[src/rtl/alu_pkg.sv]
// Shared types for the ALU execution unit: opcode enum, bubble encoding
// and the result-queue entry layout.
package alu_pkg;

    localparam int DATA_W = 32;
    localparam int ROB_W  = 3;

    typedef enum logic [3:0] {
        OP_ADD    = 4'b0000,
        OP_SUB    = 4'b0001,
        OP_AND    = 4'b0010,
        OP_OR     = 4'b0011,
        OP_XOR    = 4'b0100,
        OP_SLL    = 4'b0101,
        OP_SRL    = 4'b0110,
        OP_SRA    = 4'b0111,
        OP_SLT    = 4'b1000,
        OP_SLTU   = 4'b1001,
        OP_PASS   = 4'b1010,
        OP_BUBBLE = 4'b1111
    } alu_op_t;

    localparam logic [3:0] ALU_BUBBLE = 4'b1111;

    typedef struct packed {
        logic [DATA_W-1:0] result;
        logic [ROB_W-1:0]  rob;
    } rq_entry_t;

endpackage

[src/rtl/alu_exec_unit_if.sv]
// Issue-side and CDB-side signals of the ALU execution unit.
// master: reservation station plus CDB arbiter; slave: the execution unit.
interface alu_exec_unit_if #(
    parameter int WIDTH   = 31,
    parameter int ROB     = 2,
    parameter int C_WIDTH = 3
);
    logic signed [WIDTH:0] src1;
    logic signed [WIDTH:0] src2;
    logic [C_WIDTH:0]      instrInfo;
    logic [ROB:0]          instrRob;
    logic                  execute;
    logic                  cdbGrant;
    logic                  cdbReq;
    logic [WIDTH:0]        cdbResult;
    logic [ROB:0]          cdbRob;

    modport master (
        output src1, src2, instrInfo, instrRob, cdbGrant,
        input  execute, cdbReq, cdbResult, cdbRob
    );

    modport slave (
        input  src1, src2, instrInfo, instrRob, cdbGrant,
        output execute, cdbReq, cdbResult, cdbRob
    );
endinterface

[src/rtl/alu_core.sv]
// Purely combinational ALU: (src1, src2, op) -> result.
// Shifts use the low five bits of src2; reserved opcodes and the bubble give 0.
module alu_core
    import alu_pkg::*;
#(
    parameter int WIDTH   = 31,
    parameter int C_WIDTH = 3
) (
    input  logic signed [WIDTH:0] src1,
    input  logic signed [WIDTH:0] src2,
    input  logic [C_WIDTH:0]      op,
    output logic [WIDTH:0]        result
);

    logic [4:0] shamt;
    logic       lessSigned;
    logic       lessUnsigned;

    assign shamt        = src2[4:0];
    assign lessSigned   = (src1 < src2);
    assign lessUnsigned = ($unsigned(src1) < $unsigned(src2));

    // Opcode decode; arithmetic wraps naturally at the datapath width
    always_comb begin
        result = '0;
        case (op)
            OP_ADD:  result = src1 + src2;
            OP_SUB:  result = src1 - src2;
            OP_AND:  result = src1 & src2;
            OP_OR:   result = src1 | src2;
            OP_XOR:  result = src1 ^ src2;
            OP_SLL:  result = src1 << shamt;
            OP_SRL:  result = $unsigned(src1) >> shamt;
            OP_SRA:  result = src1 >>> shamt;
            OP_SLT:  result = {{WIDTH{1'b0}}, lessSigned};
            OP_SLTU: result = {{WIDTH{1'b0}}, lessUnsigned};
            OP_PASS: result = src2;
            default: result = '0;
        endcase
    end

endmodule

[src/rtl/alu_exec_unit.sv]
// ALU functional unit behind the ALU reservation station.
// Captures issued ops, computes them in alu_core, buffers results in a small
// in-order queue and requests the CDB with a req/grant handshake.
// Optional feature macro: ALU_BYPASS_EN -- when defined, an op arriving at an
// empty queue is offered to the CDB in the same cycle and skips the queue if granted.
module alu_exec_unit
    import alu_pkg::*;
#(
    parameter int WIDTH    = 31,
    parameter int ROB      = 2,
    parameter int C_WIDTH  = 3,
    parameter int RQ_DEPTH = 2
) (
    input logic            clk,
    input logic            globalReset,
    input logic            clear,
    alu_exec_unit_if.slave bus
);

    localparam int PTR_W = $clog2(RQ_DEPTH);
    localparam int CNT_W = PTR_W + 1;

    logic              inValid_q;
    logic [PTR_W-1:0]  headPtr;
    logic [PTR_W-1:0]  tailPtr;
    logic [CNT_W-1:0]  count;
    rq_entry_t         rqMem [RQ_DEPTH];

    logic [WIDTH:0]    aluResult;
    logic [WIDTH:0]    headResult;
    logic [ROB:0]      headRob;
    logic [CNT_W:0]    occupancy;
    logic              consume;
    logic              qEmpty;
    logic              bypassHit;
    logic              push;
    logic              pop;

    alu_core #(
        .WIDTH   (WIDTH),
        .C_WIDTH (C_WIDTH)
    ) u_alu_core (
        .src1   (bus.src1),
        .src2   (bus.src2),
        .op     (bus.instrInfo),
        .result (aluResult)
    );

    assign consume    = inValid_q && (bus.instrInfo != ALU_BUBBLE);
    assign qEmpty     = (count == '0);
    assign headResult = rqMem[headPtr].result;
    assign headRob    = rqMem[headPtr].rob;

`ifdef ALU_BYPASS_EN
    assign bypassHit = qEmpty && consume;
`else
    assign bypassHit = 1'b0;
`endif

    // A granted bypass result has already left on the CDB, so it is not queued
    assign pop  = !qEmpty && bus.cdbGrant;
    assign push = consume && !(bypassHit && bus.cdbGrant);

    // Issue permission counts the queue plus the op that may already be in the
    // station register; a pop in the same cycle earns no credit
    assign occupancy   = {1'b0, count} + {{CNT_W{1'b0}}, inValid_q};
    assign bus.execute = (occupancy < (CNT_W + 1)'(RQ_DEPTH));

    // CDB drive: queue head first, otherwise the bypassed ALU result, otherwise idle zeros
    always_comb begin
        bus.cdbReq    = 1'b0;
        bus.cdbResult = '0;
        bus.cdbRob    = '0;
        if (!qEmpty) begin
            bus.cdbReq    = 1'b1;
            bus.cdbResult = headResult;
            bus.cdbRob    = headRob;
        end else if (bypassHit) begin
            bus.cdbReq    = 1'b1;
            bus.cdbResult = aluResult;
            bus.cdbRob    = bus.instrRob;
        end
    end

    // Queue storage is not reset; count and pointers alone decide what is valid
    always_ff @(posedge clk) begin
        if (push) begin
            rqMem[tailPtr] <= '{result: aluResult, rob: bus.instrRob};
        end
    end

    // Capture flag, pointers and occupancy; reset and flush both drop everything in flight
    always_ff @(posedge clk) begin
        if (globalReset || clear) begin
            inValid_q <= 1'b0;
            headPtr   <= '0;
            tailPtr   <= '0;
            count     <= '0;
        end else begin
            inValid_q <= bus.execute;
            if (push) begin
                tailPtr <= tailPtr + PTR_W'(1);
            end
            if (pop) begin
                headPtr <= headPtr + PTR_W'(1);
            end
            if (push && !pop) begin
                count <= count + CNT_W'(1);
            end else if (pop && !push) begin
                count <= count - CNT_W'(1);
            end
        end
    end

endmodule

[src/flat_wrapper.sv]
// flat-port wrapper written by rule: the top's interface ports become plain ports
module alu_exec_unit_flat import alu_pkg::*;
#(
    parameter int WIDTH    = 31,
    parameter int ROB      = 2,
    parameter int C_WIDTH  = 3,
    parameter int RQ_DEPTH = 2
)
  (clk, globalReset, clear, bus_src1, bus_src2, bus_instrInfo, bus_instrRob, bus_cdbGrant, bus_execute, bus_cdbReq, bus_cdbResult, bus_cdbRob);
  alu_exec_unit_if #(.WIDTH(WIDTH), .ROB(ROB), .C_WIDTH(C_WIDTH)) bus_i ();
  input logic clk;
  input logic globalReset;
  input logic clear;
  input wire logic [$bits(bus_i.src1)-1:0] bus_src1;
  input wire logic [$bits(bus_i.src2)-1:0] bus_src2;
  input wire logic [$bits(bus_i.instrInfo)-1:0] bus_instrInfo;
  input wire logic [$bits(bus_i.instrRob)-1:0] bus_instrRob;
  input wire logic [$bits(bus_i.cdbGrant)-1:0] bus_cdbGrant;
  output wire logic [$bits(bus_i.execute)-1:0] bus_execute;
  output wire logic [$bits(bus_i.cdbReq)-1:0] bus_cdbReq;
  output wire logic [$bits(bus_i.cdbResult)-1:0] bus_cdbResult;
  output wire logic [$bits(bus_i.cdbRob)-1:0] bus_cdbRob;
  assign bus_i.src1 = bus_src1;
  assign bus_i.src2 = bus_src2;
  assign bus_i.instrInfo = bus_instrInfo;
  assign bus_i.instrRob = bus_instrRob;
  assign bus_i.cdbGrant = bus_cdbGrant;
  assign bus_execute = bus_i.execute;
  assign bus_cdbReq = bus_i.cdbReq;
  assign bus_cdbResult = bus_i.cdbResult;
  assign bus_cdbRob = bus_i.cdbRob;
  alu_exec_unit #(.WIDTH(WIDTH), .ROB(ROB), .C_WIDTH(C_WIDTH), .RQ_DEPTH(RQ_DEPTH)) u_core (.clk(clk), .globalReset(globalReset), .clear(clear), .bus(bus_i));
endmodule
[config.mk]
export PLATFORM = ihp-sg13g2
export DESIGN_NAME = alu_exec_unit_flat
export DESIGN_NICKNAME = d
export VERILOG_FILES = /design/src/rtl/alu_pkg.sv /design/src/rtl/alu_exec_unit_if.sv /design/src/rtl/alu_core.sv /design/src/rtl/alu_exec_unit.sv /design/src/flat_wrapper.sv
export SDC_FILE = /design/constraint.sdc
export NUM_CORES = 1
export LEC_CHECK = 0
export BUFFER_PORTS_ARGS = -buffer_cell sg13g2_buf_4
export CAP_MARGIN = 20
export CORE_AREA = 35 35 231 332
export DETAILED_ROUTE_END_ITERATION = 10
export DIE_AREA = 0 0 266 367
export GPL_TIMING_DRIVEN = 1
export PLACE_DENSITY = 0.64
export SETUP_SLACK_MARGIN = 0.1
export SYNTH_ARGS = -nofsm -noshare
export SYNTH_HDL_FRONTEND = slang
export SYNTH_SLANG_ARGS = --single-unit
[constraint.sdc]
create_clock -name clk -period 7.11 [get_ports clk]
set_clock_uncertainty 0.2 [all_clocks]
set_input_delay 0.3555 -clock clk [delete_from_list [all_inputs] [get_ports clk]]
set_output_delay 0.3555 -clock clk [all_outputs]
set_load 0.01 [all_outputs]
==> summary.txt, run 1 <==
Synth Instances = 1841
GRT Resource Usage Total = 0.0887
worst-margin pin slew = 585 ps
final std cells w/o fill = 2015
TritonCTS Buffers = 25
R2R Path Start = u_core.inValid_q
via count = 14.5k
initial drt markers = 1421
CTS max path bufs = 3
static leakage = 2180 nW
Metal4 routed WL = 9.96 mm
antenna cells = 0
crit start category = input pin
max-fanout violation count = 0
DIE WIDTH = 266 um
Final #Nets = 2088
Inst Count DP = 1986
inserted tap cell count = 0
Slew headroom = 0.767
R2R Path End = u_core.rqMem[1][22]
pwr dens = 81.3 nW/um2
hold endpoint = u_core.rqMem[0][5]
Hold WS = 77.7 ps
post-DR vias/cell = 7.19
Core ar. = 57000 um2
FF+latch count, synth = 76
post-route ant nets = 0
cells on worst reg2reg path = 6
Post-CTS Hold Buffers = 0
post-synthesis sequential area ratio = 0.177
vias in the first global route = 13.1k
minimum clock period = 3540 ps
DRC viols = 0
Die H = 367 um
period utilization = 0.498
Fin. Hold Viols = 0
WL/cell = 33.7 um
HP Class = register to register
CP required = 7010 ps
Worst Setup Path Type = input pin to register
Max Freq = 283 MHz
antenna violations before repair = 0
CTS root buffer = buf_16
clock transition at the registers of the reported paths = 20 ps
VDD IR max = 3.70 mV
routability cong. = 0.631
RSZ-0062 raised after global routing = no
worst hold start = u_core.rqMem[0][5]
IO Pins = 112
CTS tree = done
CTS resizes = 0
crit-path max FO = 8
setup ws final = 3570 ps
port bufs = 111
# rows = 77
Reg2Reg Setup Slack = 5460 ps
WL final = 68.0 mm
grt ovf = 0
Yosys warning count = 1
Layout Utilization = 0.414
WL Metal2 = 31.6 mm
largest net degree at the start of global routing = 9
outcome = complete, no violations
Arr. time, crit path = 3440 ps
fin. max-slew vios = 0
CTS HTree Levels = 4
Synth Cell Area = 21100 um2
TNS Setup = 0 ps
synthesized area per cell = 11.5 um2
Setup Fix Bufs, Post-CTS = 0
DR pass1 iterations = 5
ys flop type = dfrbpq_1
DP HPWL = 58.3 mm
Worst-Skew Late Latency = 230 ps
pre-CTS WS = 3440 ps
total die area = 97600 um2
Setup crit end kind = register
clk sinks = 76
Starting Density = 0.370
Yosys cell types = 41
Setup violations, final = 0
hold path depth = 2
ratio of cells with drive above 1 in the final layout = 0.0749
Max Cap Viol = 0
Synth-to-Final Area Change = 11.9%
first-pass GRT wire length = 97.9 mm
fillers = 3754
Metal3 wire length = 26.3 mm
## how the worst max path moves through the flow
stage / startpoint / endpoint / slack (ps) / depth (start not counted)
after floorplan: bus_src1[0] / u_core.rqMem[0][34] / 4260 / 20
after global placement: bus_src1[1] / u_core.rqMem[0][34] / 3580 / 16
after detailed placement: bus_src1[1] / u_core.rqMem[0][34] / 3440 / 16
after CTS: bus_src1[1] / u_core.rqMem[0][34] / 3690 / 16
after global routing: bus_src2[2] / u_core.rqMem[0][34] / 3430 / 16
final: bus_src1[1] / u_core.rqMem[0][34] / 3570 / 16
## Yosys cell counts, types with 16 or more instances
master,instances,area share
buf_1,167,0.057
nand3_1,40,0.017
a21oi_1,160,0.069
nor3_1,51,0.022
xnor2_1,48,0.033
dfrbpq_1,76,0.18
mux2_1,127,0.11
and2_1,33,0.014
nand2_1,224,0.077
o21ai_1,260,0.11
nand2b_1,62,0.027
inv_1,69,0.018
nand4_1,16,0.0083
a221oi_1,59,0.041
nor2b_1,21,0.0090
a22oi_1,61,0.031
xor2_1,23,0.016
buf_4,16,0.011
a21o_1,21,0.013
nor2_1,217,0.075
## through the flow
stage | area (um2) | power (mW)
after floorplan | 21600 | 1.08
after global placement | 22400 | 1.21
after detailed placement | 22400 | 1.22
after CTS | 23600 | 1.91
after global routing | 23600 | 1.99
final | 23600 | 1.92
## flip-flops by register name, indices dropped and copies added, names as in the netlist, named ones only
signal            cells
u_core.headPtr        1
u_core.tailPtr        1
u_core.count          2
u_core.inValid_q      1
u_core.rqMem         70
## layout by cell type, fill, tap and decap left out, types with 51 or more instances in the layout
cell / netlist / routed
tiehi: 1 / 76
o21ai_1: 260 / 260
nor2_1: 217 / 217
a22oi_1: 61 / 61
buf_4: 16 / 111
buf_1: 167 / 172
inv_1: 69 / 73
nand2_1: 224 / 224
nor3_1: 51 / 51
mux2_1: 127 / 127
a21oi_1: 160 / 160
nand2b_1: 62 / 62
a221oi_1: 59 / 59
dfrbpq_1: 76 / 76
## area by class of cell
class	count	area, um2	share of cell area
timing repair buffer	283	2860	0.121
sequential	76	3720	0.158
clock inverter	4	21.8	0.000922
inverter	74	415	0.0176
tie	76	552	0.0234
multi-input combinational	1477	14900	0.631
clock buffer	25	1130	0.0480
## report_power, final
part | internal (mW) | total (mW) | switching, mW
clock network | 0.512 | 0.690 | 0.176
registers | 0.684 | 0.710 | 0.0263
logic | 0.203 | 0.520 | 0.316
## kinds of logic (layout without fill, tap and decap cells)
kind of cell	count (synthesis)	in the layout	synth area share
AND/OR/NAND/NOR	714	714	0.278
AO/OA/AOI/OAI	562	562	0.266
buffers and inverters	287	386	0.117
multiplexers	130	130	0.114
flip-flops	76	76	0.177
XOR/XNOR	71	71	0.0489
other	1	76	0.000344
## layer usage
metal | vias to the layer above | global-route usage | part of all wire
Metal1 | 6689 | - | -
Metal4 | 23 | 0.0155 | 0.15
Metal3 | 1100 | 0.120 | 0.39
Metal2 | 6667 | 0.232 | 0.46
Metal5 | - | 0 | 0.0016
## critical path: stages
cell,delay [ps]
buf_4,70
buf_1,150
nor2b_1,130
a221oi_1,70
a221oi_1,360
or3_1,240
a22oi_1,150
and2_1,170
or3_1,170
a221oi_1,490
nand4_1,300
nand3_1,220
a221oi_1,170
and3_1,140
nor4_2,140
o21ai_1,100
(Power assumes the default switching activity.)
==> run 2: changes to the inputs <==
--- a/config.mk
+++ b/config.mk
@@ -5,13 +5,14 @@
 export SDC_FILE = /design/constraint.sdc
 export NUM_CORES = 1
 export LEC_CHECK = 0
+export ABC_AREA = 1
 export BUFFER_PORTS_ARGS = -buffer_cell sg13g2_buf_4
 export CAP_MARGIN = 20
-export CORE_AREA = 35 35 231 332
+export CORE_AREA = 35 35 222 317
 export DETAILED_ROUTE_END_ITERATION = 10
-export DIE_AREA = 0 0 266 367
+export DIE_AREA = 0 0 257 352
 export GPL_TIMING_DRIVEN = 1
-export PLACE_DENSITY = 0.64
+export PLACE_DENSITY = 0.66
 export SETUP_SLACK_MARGIN = 0.1
 export SYNTH_ARGS = -nofsm -noshare
 export SYNTH_HDL_FRONTEND = slang
==> constraint.sdc (replaced) <==
create_clock -name clk -period 3.05 [get_ports clk]
set_clock_uncertainty 0.2 [all_clocks]
set_input_delay 0.1525 -clock clk [delete_from_list [all_inputs] [get_ports clk]]
set_output_delay 0.1525 -clock clk [all_outputs]
set_load 0.01 [all_outputs]
==> summary.txt, run 2 <==
Synth top area share = 0.196
Fin. Hold Viols = 0
port bufs = 111
most frequent cells in the layout = 312 x nand2_1, 244 x buf_1, 242 x inv_1, 212 x a21oi_1, 203 x o21ai_1
Slew headroom = 0.706
Max Cap Viol = 0
Critical Path Sink = u_core.rqMem[0][9]
ys flop type = dfrbpq_1
cell depth of the worst setup path = 39
worst-margin pin slew = 736 ps
TNS Setup = -223 ps
IO Pins = 112
# rows = 73
CTS root buffer = buf_8
Worst path slowest cell = nand3_1
WL final = 61.4 mm
pwr dens = 172 nW/um2
DIE WIDTH = 257 um
Yosys top cell by area = dfrbpq_1
Worst Setup Path Type = input pin to register
inserted tap cell count = 0
post-route ant nets = 0
HP Class = input pin to register
fin. max-slew vios = 0
post-DR vias/cell = 6.33
fin area = 22900 um2
FF+latch count, synth = 76
R2R Path Start = u_core.inValid_q
Placed Area = 21500 um2
Layout Utilization = 0.444
CTS HTree Levels = 4
CP required = 3020 ps
antenna cells = 0
top post-synthesis cells by area = dfrbpq_1 20%, nand2_1 12%, a21oi_1 10%
Final #Nets = 2238
Setup crit end kind = register
setup ws final = -75.9 ps
largest net degree at the start of global routing = 9
Crit path max-delay family = buffers and inverters
Largest stage delay, worst path = 160 ps
VDD IR max = 4.36 mV
Most common cell on crit path = buf_1
Synth-to-Final Area Change = 20.1%
final std cells w/o fill = 2165
grt ovf = 0
Synth Cell Area = 19000 um2
clk sinks = 76
RSZ-0062 raised after global routing = yes
static leakage = 1880 nW
Starting Density = 0.370
Die H = 352 um
routability cong. = 0.552
via count = 13.7k
crit-path max FO = 5
TritonCTS Buffers = 25
Top reg by flops = u_core.rqMem
Reg2Reg Setup Slack = 1160 ps
Arr. time, crit path = 3090 ps
largest registers = u_core.rqMem x70, u_core.count x2
CTS tree = done
first-pass GRT wire length = 87.8 mm
beginning of the critical path = bus_src2[1]
Core ar. = 51500 um2
outcome = finished with violations
clock transition at the registers of the reported paths = 20 ps
max-fanout violation count = 0
DP HPWL = 52.6 mm
GRT Resource Usage Total = 0.0855
DRC viols = 0
Synth Instances = 1830
minimum clock period = 3130 ps
Setup violations, final = 4
worst hold start = bus_src2[31]
commonest non-fill, non-tap cell in the layout = nand2_1
cells on worst reg2reg path = 6
crit start category = input pin
synthesized area per cell = 10.4 um2
post-synthesis sequential area ratio = 0.196
violated checks = negative setup slack
total die area = 90500 um2
Yosys warning count = 1
ratio of cells with drive above 1 in the final layout = 0.122
vias in the first global route = 12.4k
Worst-Skew Late Latency = 280 ps
fillers = 3416
Worst Path Buf+Inv = 27
Synth top cells by count = 317 x nand2_1, 238 x inv_1, 214 x a21oi_1
antenna violations before repair = 0
Yosys cell types = 34
hold path depth = 8
top-count cell post-synth = nand2_1
Max Freq = 320 MHz
R2R Path End = u_core.rqMem[0][10]
DR pass1 iterations = 5
Inst Count DP = 2085
period utilization = 1.02
CTS max path bufs = 3
Largest register FFs = 70
WL/cell = 28.4 um
initial drt markers = 1211
run 2: cell types whose count changed in the layout (fill, tap and decap cells not counted), sizes merged, moves of 47 or more:
cell / previous run / this run
inv: 78 / 246
o21ai: 260 / 203
a21oi: 161 / 216
nor2: 219 / 172
mux2: 128 / 65
buf: 308 / 392
nand2: 225 / 411
run 2: cell families after synthesis:
group,after synthesis,share of synthesized area
AND/OR/NAND/NOR,773,0.336
multiplexers,65,0.0619
other,1,0.000381
AO/OA/AOI/OAI,517,0.262
flip-flops,76,0.196
buffers and inverters,386,0.135
XOR/XNOR,12,0.00915
run 2: metal layers:
metal	vias to the layer above	wire, um	GRT usage
Metal1	6677	-	-
Metal5	-	117	0
Metal3	877	25100	0.124
Metal4	28	8490	0.0134
Metal2	6130	27700	0.215
run 2: final cells by class:
class | instances | area (um2) | share of cell area
Multi-Input combinational cell | 1367 | 12800 | 0.558
Sequential cell | 76 | 3720 | 0.163
Timing Repair Buffer | 375 | 3720 | 0.162
Inverter | 242 | 1320 | 0.0579
Clock buffer | 25 | 764 | 0.0334
Tie cell | 76 | 552 | 0.0241
Clock inverter | 4 | 21.8 | 0.000952
run 2: how the worst min path moves through the flow:
stage | to | slack [ps]
2_1_floorplan | u_core.rqMem[1][0] | 50
3_3_place_gp | u_core.headPtr | 80
3_5_place_dp | u_core.rqMem[1][3] | 90
4_1_cts | u_core.rqMem[1][3] | 60
5_1_grt | u_core.rqMem[0][3] | 70
6_report | u_core.rqMem[0][3] | 80
run 2: worst register-to-register path, delay by kind of cell (launching register included):
family                 cells  stage delay [ps]
buffers and inverters      3              680
AND/OR/NAND/NOR            2              500
multiplexers               1              210
flip-flops                 1              180
run 2: report_power, final:
| group | internal [mW] | switching [mW] |
|---|---|---|
| registers | 1.64 | 0.0557 |
| clock network | 0.790 | 0.340 |
| logic | 0.433 | 0.665 |
run 2: what timing repair did:
item	4_1_cts	5_1_grt
hold buffers	8	0
resized for setup	0	18
endpoints found under the hold margin	14	0
setup buffers	0	43
endpoints found under the setup margin	0	22
run 2: metrics by stage:
step                power (mW)  worst slack (ps)  hold WS [ps]
global route              4.11              -262          73.2
detailed placement        2.75              -116          86.0
CTS                       3.89               190          59.2
floorplan                 2.40              96.2          51.9
global placement          2.72             -53.2          76.6
finish                    3.93             -75.9          79.2
==> run 3: changes to the inputs <==
--- a/config.mk
+++ b/config.mk
@@ -13,6 +13,7 @@
 export DIE_AREA = 0 0 257 352
 export GPL_TIMING_DRIVEN = 1
 export PLACE_DENSITY = 0.66
+export RECOVER_POWER = 25
 export SETUP_SLACK_MARGIN = 0.1
 export SYNTH_ARGS = -nofsm -noshare
 export SYNTH_HDL_FRONTEND = slang
==> summary.txt, run 3 (synthesis gave the netlist of run 2 again) <==
outcome = finished with violations
violated checks = negative setup slack
CTS tree = done
Worst path slowest cell = nand3_1
largest registers = u_core.rqMem x70, u_core.count x2
Slew headroom = 0.734
Fin. Hold Viols = 0
setup ws final = -94.4 ps
period utilization = 1.03
Max Freq = 318 MHz
GRT Resource Usage Total = 0.0855
static leakage = 1880 nW
antenna cells = 0
Most common cell on crit path = buf_1
Placed Area = 21500 um2
WL final = 61.4 mm
VDD IR max = 4.35 mV
antenna violations before repair = 0
fillers = 3426
CTS HTree Levels = 4
RSZ-0062 raised after global routing = yes
Worst Path Buf+Inv = 27
Clock power frac = 0.289
Max Cap Viol = 0
Reg power frac = 0.432
IO Pins = 112
inserted tap cell count = 0
port bufs = 111
Final #Nets = 2238
max-fanout violation count = 0
post-DR vias/cell = 6.32
clock transition at the registers of the reported paths = 20 ps
pwr dens = 172 nW/um2
Sw Pwr = 1.06 mW
grt ovf = 0
commonest non-fill, non-tap cell in the layout = nand2_1
crit start category = input pin
Crit path max-delay family = buffers and inverters
cell depth of the worst setup path = 39
combinational share of power = 0.279
CTS root buffer = buf_8
cells on worst reg2reg path = 6
pre-CTS WS = -116 ps
Setup crit end kind = register
DIE WIDTH = 257 um
most frequent cells in the layout = 312 x nand2_1, 257 x buf_1, 242 x inv_1, 212 x a21oi_1, 203 x o21ai_1
first-pass GRT wire length = 87.8 mm
minimum clock period = 3140 ps
clk sinks = 76
DRC viols = 0
DP HPWL = 52.6 mm
HP Class = input pin to register
total die area = 90500 um2
hold path depth = 8
worst-margin pin slew = 667 ps
post-route ant nets = 0
Arr. time, crit path = 3110 ps
Starting Density = 0.370
DR pass1 iterations = 5
Worst Setup Path Type = input pin to register
Worst-Skew Late Latency = 280 ps
TritonCTS Buffers = 25
fin. max-slew vios = 0
CTS max path bufs = 3
crit-path max FO = 5
WL Metal2 = 28.0 mm
routability cong. = 0.552
Metal4 routed WL = 8.14 mm
fin area = 22800 um2
Metal3 wire length = 25.1 mm
# rows = 73
Pint = 2.86 mW
Core ar. = 51500 um2
initial drt markers = 1266
vias in the first global route = 12.4k
Die H = 352 um
Top reg by flops = u_core.rqMem
Largest register FFs = 70
CP required = 3020 ps
Setup violations, final = 4
WL/cell = 28.3 um
area of the multi-input gates = 12800 um2
Layout Utilization = 0.442
ratio of cells with drive above 1 in the final layout = 0.114
FF+latch area = 3720 um2
Synth-to-Final Area Change = 19.6%
via count = 13.7k
Largest stage delay, worst path = 160 ps
largest net degree at the start of global routing = 9
Switching Fraction = 0.271
## run 3: cell count changes in the layout (fill, tap and decap cells not counted)
cell	delta
buf_1	+13
buf_4	-18
dlygate4sd2_1	+5
## run 3: area by class of cell
cell class	instances	area share
multi-input cells	1367	0.561
clock inverters	4	0.000956
inverters	242	0.0581
repair buffers	375	0.159
clock buffers	25	0.0335
flip-flops and latches	76	0.163
tie cells	76	0.0242
## run 3: repair_timing
action	in CTS	in global routing
endpoints found under the setup margin	0	22
setup buffers	0	43
hold buffers	8	0
endpoints found under the hold margin	14	0
gates resized for setup	0	18
## run 3: metal layers
metal / vias to the layer above / part of all wire / global-route usage
Metal5: - / 0.0020 / 0
Metal3: 864 / 0.41 / 0.124
Metal1: 6675 / - / -
Metal2: 6128 / 0.46 / 0.215
Metal4: 21 / 0.13 / 0.0134
## run 3: final timing paths
check	from	to	slack (ps)
setup / recovery	bus_src2[1]	u_core.rqMem[0][9]	-90
hold / removal	bus_src2[31]	u_core.rqMem[0][3]	80
setup reg to reg	u_core.inValid_q	u_core.rqMem[0][10]	1160
hold reg to reg	u_core.rqMem[1][33]	u_core.rqMem[1][33]	90
## run 3: power by group through the flow
| stage | Clock [mW] | Combinational [mW] | Sequential [mW] |
|---|---|---|---|
| after global routing | 1.19 | 1.20 | 1.71 |
| after global placement | 0 | 1.02 | 1.70 |
| after CTS | 1.14 | 1.05 | 1.70 |
| after floorplan | 0 | 0.712 | 1.69 |
| final | 1.13 | 1.09 | 1.70 |
| after detailed placement | 0 | 1.04 | 1.71 |
## run 3: stage by stage
stage / hold WS, ps / instances / power, mW / TNS [ps]
floorplan: 51.9 / 1905 / 2.40 / 0
global placement: 76.6 / 2085 / 2.72 / -354
detailed placement: 86.0 / 2085 / 2.75 / -1220
CTS: 59.2 / 2122 / 3.89 / 0
global route: 73.2 / 2165 / 4.10 / -2210
finish: 79.6 / 2165 / 3.93 / -300
## run 3: worst register-to-register path: stages (launching register included)
cell and delay [ps]:
dfrbpq_1 180, nor2b_1 180, inv_1 100, nor2_1 330, buf_1 300, buf_1 280
mux2_1 210
